==> src/rtl/accumulator_sequencer.sv <==
// Command micro-sequencer for the adder/accumulator datapath.
// Optional 2-entry command FIFO: define ACC_SEQ_CMD_FIFO_EN.
`timescale 1ns/1ps
module accumulator_sequencer #(
  parameter int W = 8
) (
  input  logic         clk,
  input  logic         rst,
  input  logic         cmd_valid,
  input  logic [2:0]   cmd_op,
  input  logic [W-1:0] cmd_data,
  output logic         cmd_ready,
  output logic [W-1:0] drv_data,
  output logic         nLa,
  output logic         nLb,
  output logic         Ea,
  output logic         Eu,
  output logic         sub,
  input  logic [W-1:0] bus_in,
  input  logic         cf_in,
  input  logic         zf_in,
  output logic [W-1:0] result,
  output logic         cf,
  output logic         zf,
  output logic         done,
  output logic         err,
  output logic         busy
);

  typedef enum logic [2:0] {
    S_IDLE, S_LDA, S_LDB, S_EXE, S_OUT, S_DONE
  } state_t;

  localparam logic [2:0] OP_NOP = 3'd0;
  localparam logic [2:0] OP_LDA = 3'd1;
  localparam logic [2:0] OP_ADD = 3'd2;
  localparam logic [2:0] OP_SUB = 3'd3;
  localparam logic [2:0] OP_OUT = 3'd4;
  localparam logic [2:0] OP_CLR = 3'd5;

  state_t       state, nxt;
  logic [2:0]   op_q, nxt_op, hd_op;
  logic [W-1:0] data_q, nxt_data, hd_data;
  logic         start;

  logic [W-1:0] d_drv;
  logic         d_nla, d_nlb, d_ea, d_eu, d_sub, d_done;

`ifdef ACC_SEQ_CMD_FIFO_EN
  logic [2:0]   f_op   [2];
  logic [W-1:0] f_data [2];
  logic         wp, rp;
  logic [1:0]   cnt;
  logic         push, pop;

  assign cmd_ready = (cnt != 2'd2);
  assign push      = cmd_valid & cmd_ready;
  assign pop       = start;
  assign hd_op     = f_op[rp];
  assign hd_data   = f_data[rp];
  // Chain straight out of DONE when another command is waiting.
  assign start     = (cnt != 2'd0) &
                     ((state == S_IDLE) | (state == S_DONE));

  always_ff @(posedge clk or posedge rst) begin
    if (rst) begin
      wp  <= 1'b0;
      rp  <= 1'b0;
      cnt <= 2'd0;
    end else begin
      if (push) wp <= ~wp;
      if (pop)  rp <= ~rp;
      case ({push, pop})
        2'b10:   cnt <= cnt + 2'd1;
        2'b01:   cnt <= cnt - 2'd1;
        default: cnt <= cnt;
      endcase
    end
  end

  always_ff @(posedge clk) begin
    if (push) begin
      f_op[wp]   <= cmd_op;
      f_data[wp] <= cmd_data;
    end
  end
`else
  assign cmd_ready = (state == S_IDLE);
  assign hd_op     = cmd_op;
  assign hd_data   = cmd_data;
  assign start     = cmd_valid & (state == S_IDLE);
`endif

  always_comb begin
    nxt      = state;
    nxt_op   = op_q;
    nxt_data = data_q;
    if (start) begin
      nxt_op   = hd_op;
      nxt_data = (hd_op == OP_CLR) ? '0 : hd_data;
      case (hd_op)
        OP_LDA, OP_CLR: nxt = S_LDA;
        OP_ADD, OP_SUB: nxt = S_LDB;
        OP_OUT:         nxt = S_OUT;
        default:        nxt = S_DONE;
      endcase
    end else begin
      case (state)
        S_LDA:   nxt = S_DONE;
        S_LDB:   nxt = S_EXE;
        S_EXE:   nxt = S_DONE;
        S_OUT:   nxt = S_DONE;
        S_DONE:  nxt = S_IDLE;
        default: nxt = state;
      endcase
    end
  end

  // Controls are decoded from the next state so they register cleanly.
  always_comb begin
    d_drv  = '0;
    d_nla  = 1'b1;
    d_nlb  = 1'b1;
    d_ea   = 1'b0;
    d_eu   = 1'b0;
    d_sub  = 1'b0;
    d_done = 1'b0;
    unique case (1'b1)
      nxt == S_LDA: begin
        d_drv = nxt_data;
        d_nla = 1'b0;
      end
      nxt == S_LDB: begin
        d_drv = nxt_data;
        d_nlb = 1'b0;
      end
      nxt == S_EXE: begin
        d_nla = 1'b0;
        d_eu  = 1'b1;
        d_sub = (nxt_op == OP_SUB);
      end
      nxt == S_OUT:  d_ea   = 1'b1;
      nxt == S_DONE: d_done = 1'b1;
      default: ;
    endcase
  end

  always_ff @(posedge clk or posedge rst) begin
    if (rst) begin
      state    <= S_IDLE;
      op_q     <= OP_NOP;
      data_q   <= '0;
      drv_data <= '0;
      nLa      <= 1'b1;
      nLb      <= 1'b1;
      Ea       <= 1'b0;
      Eu       <= 1'b0;
      sub      <= 1'b0;
      done     <= 1'b0;
    end else begin
      state    <= nxt;
      op_q     <= nxt_op;
      data_q   <= nxt_data;
      drv_data <= d_drv;
      nLa      <= d_nla;
      nLb      <= d_nlb;
      Ea       <= d_ea;
      Eu       <= d_eu;
      sub      <= d_sub;
      done     <= d_done;
    end
  end

  always_ff @(posedge clk or posedge rst) begin
    if (rst) begin
      result <= '0;
      cf     <= 1'b0;
      zf     <= 1'b0;
      err    <= 1'b0;
    end else begin
      if (state == S_OUT) result <= bus_in;
      if (state == S_DONE &&
          (op_q == OP_ADD || op_q == OP_SUB)) begin
        cf <= cf_in;
        zf <= zf_in;
      end
      if (start) err <= (hd_op[2] & hd_op[1]);
    end
  end

  assign busy = (state != S_IDLE);

endmodule

==> config.mk <==
export PLATFORM = ihp-sg13g2
export DESIGN_NAME = accumulator_sequencer
export DESIGN_NICKNAME = d
export VERILOG_FILES = /design/src/rtl/accumulator_sequencer.sv
export SDC_FILE = /design/constraint.sdc
export NUM_CORES = 1
export LEC_CHECK = 0
export BUFFER_PORTS_ARGS = -buffer_cell sg13g2_buf_4
export CAP_MARGIN = 15
export CORE_UTILIZATION = 45
export DETAILED_ROUTE_END_ITERATION = 8
export GPL_TIMING_DRIVEN = 0
export PLACE_DENSITY = 0.75
export RECOVER_POWER = 100
export SLEW_MARGIN = 0
export SYNTH_ARGS = -nofsm -noshare
export SYNTH_HDL_FRONTEND = slang
export SYNTH_SLANG_ARGS = --single-unit
==> constraint.sdc <==
create_clock -name clk -period 1.1 [get_ports clk]
set_input_delay 0.055 -clock clk [delete_from_list [all_inputs] [get_ports clk]]
set_output_delay 0.055 -clock clk [all_outputs]
set_load 0.02 [all_outputs]
==> results of run 1 <==
-- worst max-delay path, stage by stage, from the launching register on --
cell and delay, ps:
dfrbpq_1 180, buf_8 70, buf_2 110, nor2_2 80, nand2_2 60, buf_8 90, nor3_2 110, buf_8 110
and2_1 90
-- cell families after synthesis --
group | count (synthesis)
compound gates | 11
simple gates | 40
mux | 13
buf+inv | 13
flops | 31
-- through the flow --
stage	area [sq um]	hold slack (ps)	total power, W	utilization (%)
floorplan	2370	141.5	0.002844	-
global placement	3081	205.4	0.003309	62.89
detailed placement	3139	206.0	0.003352	64.07
CTS	3440	26.05	0.003942	70.22
global route	3251	13.58	0.003944	66.37
finish	3251	37.88	0.003754	66.37
-- final cells by class --
type	count	area (sq um)	share of cell area (%)
Buffer	5	87.09	2.679
Clock buffer	9	130.6	4.018
Clock inverter	1	5.443	0.1674
Inverter	8	43.55	1.339
Multi-Input combinational cell	64	720.3	22.15
Sequential cell	31	1519	46.71
Timing Repair Buffer	67	745.7	22.94
-- worst min-delay path by stage --
| stage | cells past startpoint | endpoint | slack [ps] | from |
|---|---|---|---|---|
| 2_1_floorplan | 1 | drv_data[0] | 140 | cmd_data[0] |
| 6_report | 2 | cf | 40 | cf_in |
| 3_3_place_gp | 2 | drv_data[7] | 210 | cmd_data[7] |
| 5_1_grt | 2 | cf | 10 | cf_in |
| 4_1_cts | 2 | cf | 30 | cf_in |
| 3_5_place_dp | 2 | drv_data[6] | 210 | cmd_data[6] |
-- repair_timing --
| action | in CTS | in global routing |
|---|---|---|
| gates resized for setup | 1 | 2 |
| pin swaps | 1 | 3 |
| endpoints found under the hold margin | 8 | 0 |
| setup endpoints to repair | 10 | 10 |
| hold buffers | 8 | 0 |
| setup buffers | 1 | 1 |
-- flip-flops by register name (all words and copies together) (netlist names) --
| register | cells |
|---|---|
| result | 8 |
| drv_data | 8 |
| sub | 1 |
| cf | 1 |
| zf | 1 |
| nLb | 1 |
| Eu | 1 |
| Ea | 1 |
| err | 1 |
| nLa | 1 |
| state | 3 |
| op_q | 3 |
| done | 1 |
-- layer usage --
layer | routed length (microns) | vias up | global-route usage [%] | share of wire [%]
Metal1 | - | 537 | - | -
Metal2 | 2586 | 453 | 16.14 | 54
Metal3 | 2100 | 20 | 9.150 | 44
Metal4 | 100 | 0 | 0 | 2.1
Metal5 | 0 | - | 0 | 0
-- where the power goes --
group,switching (W),internal [W]
Combinational,0.000522,0.000547
Sequential,0.000122,0.00201
Clock,0.000253,0.000301
Total,0.000898,0.00286
-- Yosys cell counts --
cell | number | area share (%)
nor2_2 | 2 | 0.92
and2_1 | 10 | 3.8
nor3_2 | 1 | 0.69
a21oi_1 | 3 | 1.1
nor2_1 | 4 | 1.2
buf_2 | 1 | 0.38
nand2_1 | 4 | 1.2
nor4_1 | 1 | 0.46
nor3_1 | 2 | 0.77
nand2b_1 | 3 | 1.1
nand3_1 | 2 | 0.77
inv_1 | 8 | 1.8
dfrbpq_1 | 31 | 64
a221oi_1 | 3 | 1.8
buf_1 | 1 | 0.31
buf_8 | 3 | 3.0
nand2_2 | 2 | 0.92
and3_1 | 1 | 0.54
mux2_1 | 13 | 10
nor2b_1 | 8 | 3.1
o21ai_1 | 5 | 1.9
==> results.md, run 1 <==
- Status: completed
- Max Fanout on Critical Path: 8
- Critical path capture point: drv_data[0]
- Worst skew pair latency: 210 ps
- Final nets: 210
- Post-route insts no fill: 185
- Final min period: 1016 ps
- Post-layout worst setup margin: 84.02 ps
- Post-DRT Antenna Nets: 0
- Setup repair after global routing missed its margin: no
- Mapped Nets: 132
- Worst slew margin: 89.56%
- Hold Path Class: in2reg
- CP Data Arrival Time: 1110 ps
- Num CTS Buffers: 9
- Clock buffer depth: 2
- Wirelength per Cell: 25.88 microns
- Pre-CTS setup slack: -27.88 ps
- Fmax: 0.9843 GHz
- Clk pin slew, worst setup/hold paths: 40 ps
- CP Capture Type: register
- Core Region: 4899 sq um
- CTS tree: built
- Synth Register Bits: 31
- Xor/xnor share of the synthesized area: 0%
- Vias per inst: 5.459
- TNS Setup: 0 ps
- Slew @ Worst Pin: 261.7 ps
- Synth Warn #: 1
- VDD IR max: 7.744 mV
- H-tree depth: 3
- Reg2Reg Depth: 8
- Ant. Diodes: 0
- Static leakage: 127.9 nW
- Die Y: 107.6 microns
- Initial antenna violation count: 0
- Layout area overhead: 37.21%
- Reg2Reg Setup Slack: 80 ps
- Compound-Gate Fraction of Synth Area: 4.900%
- Pin count of the biggest net entering global routing: 9
- Synthesized area per cell: 21.94 sq um
- Max-fanout violation count: 0
- Unique cell type count in the Yosys netlist: 21
- Via Count: 1010
- Row count: 18
- First-iteration detailed-routing DRC count: 39
- Post-Synthesis Cell Area: 2370 sq um
- IO buf count: 49
- Startpoint types: register
- GRT Total Usage: 6.109%
- Largest family of logic cells by synthesized area: simple AND/OR/NAND/NOR gates
- Die W: 107.6 microns
- CTS Sinks: 31
- Number of I/O pins: 51
- Commonest non-fill, non-tap cell in the layout: buf_1
- Starting Density: 48.37%
- Mapped Cells: 108
- Ratio of cells with drive above 1 in the final layout: 23.24%
- Clk_skew: 3.281 ps
- Clk root buf: buf_4
- Post-synthesis simple-gate area fraction: 15.54%
- First-pass GRT wire length: 7351 microns
- Placed cells: 165
- Proportion of synthesized area in mux cells: 9.954%
- Fin. max-slew vios: 0
- Most frequent cells in the layout: buf_1, dfrbpq_1, buf_4, mux2_1, and2_1
- Crit share post-route: 92.36%
- Max-cap violations: 0
- Setup violators final: 0
- Vias in the first global route: 1059
- Pwr dens: 1155 nW/um^2
- Worst Path Required: 1190 ps
- Fin. Hold Viols: 0
- Sequential-to-total area share from yosys stat: 64.09%
- # Taps: 0
- Pre-antenna DRT Iters: 4
- Crit path kind: reg2reg
- Routability congestion estimate from global placement: 0.4707
- Drc violations: 0
- Reg-to-Reg Start: state[0]
- Grt ovf: 0
- Die area: 11570 sq um
- WL final: 4787 microns
- Dpl hpwl: 3633 microns
- Reg2reg end: drv_data[0]
- FILL cells: 237
- Worst Setup SP: state[0]
(Power assumes the default switching activity.)
==> inputs of run 2 (changes only) <==
Settings changed: GPL_TIMING_DRIVEN 0 to 1.
==> run 2 against run 1 <==
  * Hold slack lost 25 ps
  * Clock skew grew 1.8 ps
  * Sequential share of layout area grew 1.3 points
  * Sequential cell count is the same
  * Via count shrank 2.7%
  * Non-clock buffer count shrank 4
==> results.md, run 2 (synthesized netlist as in run 1, its figures left out) <==
- CP Data Arrival Time: 920 ps (-190 ps)
- First-pass GRT wire length: 7113 microns (-3.2%)
- GRT Total Usage: 5.952% (-0.16 points)
- Max-cap violations: 0 (unchanged)
- IO buf count: 50 (+2.0%)
- Combinational share of power: 26.0% (-2.5 points)
- Switch Pwr: 0.0008752 W (-2.5%)
- Final nets: 206 (-1.9%)
- Starting Density: 48.37% (unchanged)
- Core Region: 4899 sq um (unchanged)
- Pin count of the biggest net entering global routing: 9 (unchanged)
- Max Fanout on Critical Path: 7 (-1)
- Clk pin slew, worst setup/hold paths: 40 ps (about the same)
- Most frequent cells in the layout: buf_1, buf_4, dfrbpq_1, mux2_1, and2_1
- Setup violators final: 0 (unchanged)
- CP Depth: 3 (-5)
- Proportion of power drawn by the clock network: 15.1% (+0.3 points)
- Number of I/O pins: 51 (unchanged)
- H-tree depth: 3 (unchanged)
- Worst Setup SP: state[1]
- Fin. Hold Viols: 0 (unchanged)
- Slew @ Worst Pin: 328.3 ps (+66.66 ps)
- Via Count: 983 (-2.7%)
- CP most frequent cell: buf_1
- Hold Path Class: in2reg
- Placement Cell Area: 3074 sq um (-2.1%)
- Reg-to-Reg Start: state[2]
- Vias in the first global route: 1030 (-2.7%)
- WP buf/inv: 2 (-2)
- VDD IR max: 6.566 mV (-15%)
- Final Cell Area: 3164 sq um (-2.7%)
- Die area: 11570 sq um (unchanged)
- Grt ovf: 0 (unchanged)
- CP Cell Sequence: buf_1 > nor3_1 > buf_1
- Drc violations: 0 (unchanged)
- Delay-heaviest family, CP: buffers and inverters
- Critical Path Max Stage Delay: 230 ps (+50 ps)
- CP Capture Type: output port
- Die W: 107.6 microns (unchanged)
- Crit path max-delay cell type: dfrbpq_1
- Startpoint types: register
- Final min period: 971.3 ps (-44.64 ps)
- Critical path capture point: cmd_ready
- CTS Sinks: 31 (unchanged)
- CTS tree: built
- Ratio of cells with drive above 1 in the final layout: 19.34% (-3.9 points)
- Routability congestion estimate from global placement: 0.4711 (about the same)
- Static leakage: 132.3 nW (+3.4%)
- Sequential share of power: 58.9% (+2.2 points)
- First-iteration detailed-routing DRC count: 52 (+33%)
- # Taps: 0 (unchanged)
- Fin. max-slew vios: 0 (unchanged)
- Die Y: 107.6 microns (unchanged)
- Post-DRT Antenna Nets: 0 (unchanged)
- Worst skew pair latency: 210 ps (about the same)
- Pwr dens: 1150 nW/um^2 (-0.40%)
- TNS Setup: 0 ps (unchanged)
- Setup repair after global routing missed its margin: no
- Crit path kind: reg2out
- Clk_skew: 5.065 ps (+1.785 ps)
- Commonest non-fill, non-tap cell in the layout: buf_1
- Initial antenna violation count: 0 (unchanged)
- Clock buffer depth: 2 (unchanged)
- Reg2reg end: drv_data[7]
- Wirelength per Cell: 25.24 microns (-2.5%)
- Max-fanout violation count: 0 (unchanged)
- Reg2Reg Setup Slack: 130 ps (+40 ps)
- Reg2Reg Depth: 5 (-3)
- Worst Path Required: 1040 ps (-150 ps)
- Vias per inst: 5.431 (-0.52%)
- Status: completed
- Crit share post-route: 88.30% (-4.1 points)
- Fmax: 1.030 GHz (+4.6%)
- Pre-antenna DRT Iters: 4 (unchanged)
- Dpl hpwl: 3471 microns (-4.5%)
- Largest registers: drv_data (8), result (8)
- Clk root buf: buf_4
- Ant. Diodes: 0 (unchanged)
- Num CTS Buffers: 9 (unchanged)
- Row count: 18 (unchanged)
- Layout area overhead: 33.54%
- WL final: 4568 microns (-4.6%)
- Switching Share: 24.05% (+0.14 points)
- P_int: 0.002764 W (-3.2%)
- Worst slew margin: 86.91% (-2.7 points)
## run 2: changes by cell type in the layout (fill, tap and decap cells not counted), sizes merged
cell	previous run	this run
buf	72	68
## run 2: how the worst min path moves through the flow
stage,start,end,slack (ps),cells past startpoint
floorplan,cmd_data[0],drv_data[0],140,1
global placement,cmd_data[7],drv_data[7],210,2
detailed placement,cmd_data[7],drv_data[7],210,2
CTS,cmd_op[2],nLb,8,2
global route,cmd_op[2],nLb,6,2
finish,cmd_op[2],nLb,10,2
## run 2: power by group through the flow
stage | logic (W) | clock network (W) | registers (W)
floorplan | 0.000586 | 0 | 0.00226
global placement | 0.00107 | 0 | 0.00217
detailed placement | 0.00108 | 0 | 0.00218
CTS | 0.00111 | 0.000559 | 0.00216
global route | 0.00103 | 0.000610 | 0.00218
finish | 0.000945 | 0.000551 | 0.00214
## run 2: worst reg2reg max path, delay by kind of cell (launching register included)
family / cells / stage delay, ps
buffers and inverters: 1 / 110
DFF: 1 / 230
and+or+nand+nor: 3 / 380
AOI/OAI and AO/OA: 1 / 140
## run 2: area by class of cell
type / count / area [sq um]
timing repair buffer: 68 / 756.6
clock inverter: 1 / 5.443
fill: 241 / 1735
sequential: 31 / 1519
inverter: 8 / 43.55
clock buffer: 9 / 130.6
multi-input combinational: 64 / 709.4
## run 2: what timing repair did
item                                    CTS  global route
hold endpoints to repair                  8             0
hold buffers                              8             0
resized for setup                         0             0
setup buffers                             0             1
endpoints found under the setup margin    0             1
## run 2: metal layers
layer / track usage (%) / vias to the layer above / wire (microns)
Metal4: 0 / 0 / 33
Metal2: 15.46 / 444 / 2501
Metal5: 0 / - / 0
Metal3: 9.117 / 10 / 2033
Metal1: - / 529 / -
## run 2: per-stage QoR
stage	total power, W	worst slack (ps)	util [%]	cells	hold WS (ps)
floorplan	0.002844	224.2	-	108	141.5
global placement	0.003242	171.6	62.74	162	205.1
detailed placement	0.003261	128.6	62.74	162	205.9
CTS	0.003836	114.1	68.19	180	7.831
global route	0.003827	26.49	64.59	181	6.301
finish	0.003639	128.7	64.59	181	12.87
==> inputs of run 3 (changes only) <==
Settings changed: ABC_AREA from default to 1, PLACE_DENSITY 0.75 to 0.72.
==> run 3 against run 2 <==
  * Global-route usage rose by 0.17 points
  * Via count is 27% higher
  * Worst setup slack worse by 62 ps
  * Routed wire length increased by 21%
  * Combinational power grew 64%
  * Cell count grew 25%
  * First-iteration DRC count decreased by 9.6%
  * Clock power is 8.0% higher
  * Sequential power increased by 36%
  * Register-to-register slack lost 60 ps
  * Utilization decreased by 2.6 points
  * Non-clock buffer count is 4 higher
  * Critical path type is now reg2reg
  * Largest power group unchanged
==> results.md, run 3 <==
- Status: completed
- Ratio of cells with drive above 1 in the final layout: 25.66% (+6.3 points)
- Clk root buf: buf_4
- H-tree depth: 3 (unchanged)
- Via Count: 1251 (+27%)
- Crit share post-route: 93.90% (+5.6 points)
- Starting Density: 47.95% (-0.42 points)
- Static leakage: 165.8 nW (+25%)
- CP Capture Type: register
- Combinational share of power: 30.6% (+4.6 points)
- TNS Setup: 0 ps (unchanged)
- Most frequent cells in the layout: buf_1, dfrbpq_1, buf_4, inv_1, a21oi_1
- Startpoint types: register
- VDD IR max: 6.693 mV (+1.9%)
- Proportion of power drawn by the clock network: 11.8% (-3.3 points)
- Synth Register Bits: 39 (+26%)
- Pwr dens: 1355 nW/um^2 (+18%)
- CTS Sinks: 39 (+26%)
- Dpl hpwl: 4424 microns (+27%)
- Layout area overhead: 29.33%
- Switch Pwr: 0.001333 W (+52%)
- Pin count of the biggest net entering global routing: 9 (unchanged)
- Synth Warn #: 1 (unchanged)
- Final min period: 1033 ps (+61.53 ps)
- Setup violators final: 0 (unchanged)
- Slew @ Worst Pin: 272.1 ps (-56.26 ps)
- Commonest cells in the netlist: dfrbpq_1, inv_1, a21oi_1
- Number of I/O pins: 51 (unchanged)
- FILL cells: 311 (+29%)
- Post-DRT Antenna Nets: 0 (unchanged)
- Sequential-to-total area share from yosys stat: 66.14% (+2.1 points)
- Wirelength per Cell: 24.48 microns (-3.0%)
- Layer carrying the most global-route usage: Metal2
- Metal4 Usage GRT: 0% (unchanged)
- First-iteration detailed-routing DRC count: 47 (-9.6%)
- # Taps: 0 (unchanged)
- Final nets: 251 (+22%)
- Ant. Diodes: 0 (unchanged)
- Worst slew margin: 89.15% (+2.2 points)
- Fin. max-slew vios: 0 (unchanged)
- Worst skew pair latency: 220 ps (about the same)
- Clk_skew: 2.527 ps (-2.538 ps)
- Fmax: 0.9682 GHz (-6.0%)
- Mapped Nets: 171 (+30%)
- Initial antenna violation count: 0 (unchanged)
- Vias per inst: 5.535 (+1.9%)
- Die Y: 115.1 microns (+7.0%)
- Fin. Hold Viols: 0 (unchanged)
- Grt ovf: 0 (unchanged)
- Sequential share of power: 57.7% (-1.2 points)
- Synth top area share: 66.14% (+2.1 points)
- Placement Cell Area: 3698 sq um (+20%)
- IO buf count: 50 (unchanged)
- Post-Synthesis Cell Area: 2889 sq um (+22%)
- First-pass GRT wire length: 8438 microns (+19%)
- Drc violations: 0 (unchanged)
- DR WL Metal3: 2307 microns (+13%)
- Die area: 13250 sq um (+15%)
- WL final: 5532 microns (+21%)
- GRT Total Usage: 6.123% (+0.17 points)
- Clock buffer depth: 2 (unchanged)
- Metal3 Track Usage GR: 9.224% (+0.11 points)
- Max-fanout violation count: 0 (unchanged)
- Unique cell type count in the Yosys netlist: 19 (-9.5%)
- Die W: 115.1 microns (+7.0%)
- Mapped Cells: 147 (+36%)
- Final Cell Area: 3736 sq um (+18%)
- Area contributors post-synth: dfrbpq_1, a21oi_1, inv_1
- Vias in the first global route: 1289 (+25%)
- Crit path kind: reg2reg
- Switching Share: 26.34% (+2.3 points)
- Core Region: 6024 sq um (+23%)
- Commonest non-fill, non-tap cell in the layout: buf_1
- Metal2 GRT Util: 16.09% (+0.63 points)
- Top FF cell, synth: dfrbpq_1
- Row count: 20 (+2)
- Max-cap violations: 0 (unchanged)
- Synthesized area per cell: 19.65 sq um (-10%)
- Num CTS Buffers: 9 (unchanged)
- Clk pin slew, worst setup/hold paths: 40 ps (about the same)
- Area leader, netlist: dfrbpq_1
- Max Fanout on Critical Path: 8 (+1)
- Tot Pwr: 0.005061 W (+39%)
- Worst Path Required: 1200 ps (+160 ps)
- Pre-antenna DRT Iters: 4 (unchanged)
- CP Data Arrival Time: 1130 ps (+210 ps)
- Wire length on Metal2: 3118 microns (+25%)
- Routability congestion estimate from global placement: 0.4725 (+0.30%)
- Hold Path Class: in2reg
- Metal4 wire len: 106 microns (+220%)
- Most frequent cell after synthesis: dfrbpq_1
- CTS tree: built
- Largest registers: data_q (8), drv_data (8), result (8)
- P_int: 0.003728 W (+35%)
## run 3: stage by stage
| stage | hold WS (ps) | instances | setup slack [ps] | util, % |
|---|---|---|---|---|
| after detailed placement | 224.3 | 209 | -49.08 | 61.39 |
| after floorplan | 117.0 | 147 | 158.5 | - |
| final | 34.50 | 226 | 67.14 | 62.02 |
| after CTS | 16.24 | 222 | 30.08 | 64.19 |
| after global placement | 221.4 | 209 | 48.01 | 61.39 |
| after global routing | 18.42 | 226 | -5.526 | 62.02 |
## run 3: worst max-delay path, cell delays in order, from the launching register on
cell	delay (ps)
dfrbpq_2	200
nor2_2	70
nand3_1	110
buf_1	110
nor3_1	130
nor2b_2	70
nand2_2	50
buf_4	120
a21oi_1	70
## run 3: repair_timing
item | 4_1_cts | 5_1_grt
endpoints found under the setup margin | 10 | 18
setup buffers | 2 | 3
gates resized for setup | 1 | 13
cloned | 0 | 0
hold buffers | 1 | 1
hold endpoints to repair | 1 | 1
pin swaps | 1 | 2
## run 3: path summary, 6_finish.rpt
kind	from	to	slack, ps	cells past startpoint
max in group asynchronous	rst	zf	500	3
worst max-delay path	state[1]	drv_data[2]	70	8
min in group asynchronous	rst	data_q[0]	310	2
worst min-delay path	cf_in	cf	30	2
worst max register to register	state[1]	drv_data[2]	70	8
worst min register to register	err	err	310	2
## run 3: power groups by stage
| stage | Combinational [W] | Sequential [W] | Clock, W |
|---|---|---|---|
| floorplan | 0.000761 | 0.00312 | 0 |
| global placement | 0.00169 | 0.00293 | 0 |
| detailed placement | 0.00173 | 0.00296 | 0 |
| CTS | 0.00175 | 0.00294 | 0.000617 |
| global route | 0.00171 | 0.00297 | 0.000678 |
| finish | 0.00155 | 0.00292 | 0.000595 |
## run 3: layout make-up
| class | count | area (sq um) | area share (%) |
|---|---|---|---|
| clock buffers | 9 | 130.6 | 3.497 |
| repair buffers | 72 | 720.3 | 19.28 |
| inverters | 31 | 181.4 | 4.857 |
| flip-flops and latches | 39 | 1914 | 51.24 |
| multi-input cells | 74 | 783.8 | 20.98 |
| clock inverters | 1 | 5.443 | 0.1457 |
## run 3: routing by layer
metal   vias up  share of wire [%]
Metal5        -                  0
Metal4        0                1.9
Metal3       25                 42
Metal1      655                  -
Metal2      571                 56
## run 3: cell families (layout without fill, tap and decap cells)
group	count (synthesis)	after routing	synth area share, %
mux	10	10	6.784
simple gates	42	42	13.07
flops	39	39	66.14
buf+inv	34	113	7.098
compound gates	22	22	6.910
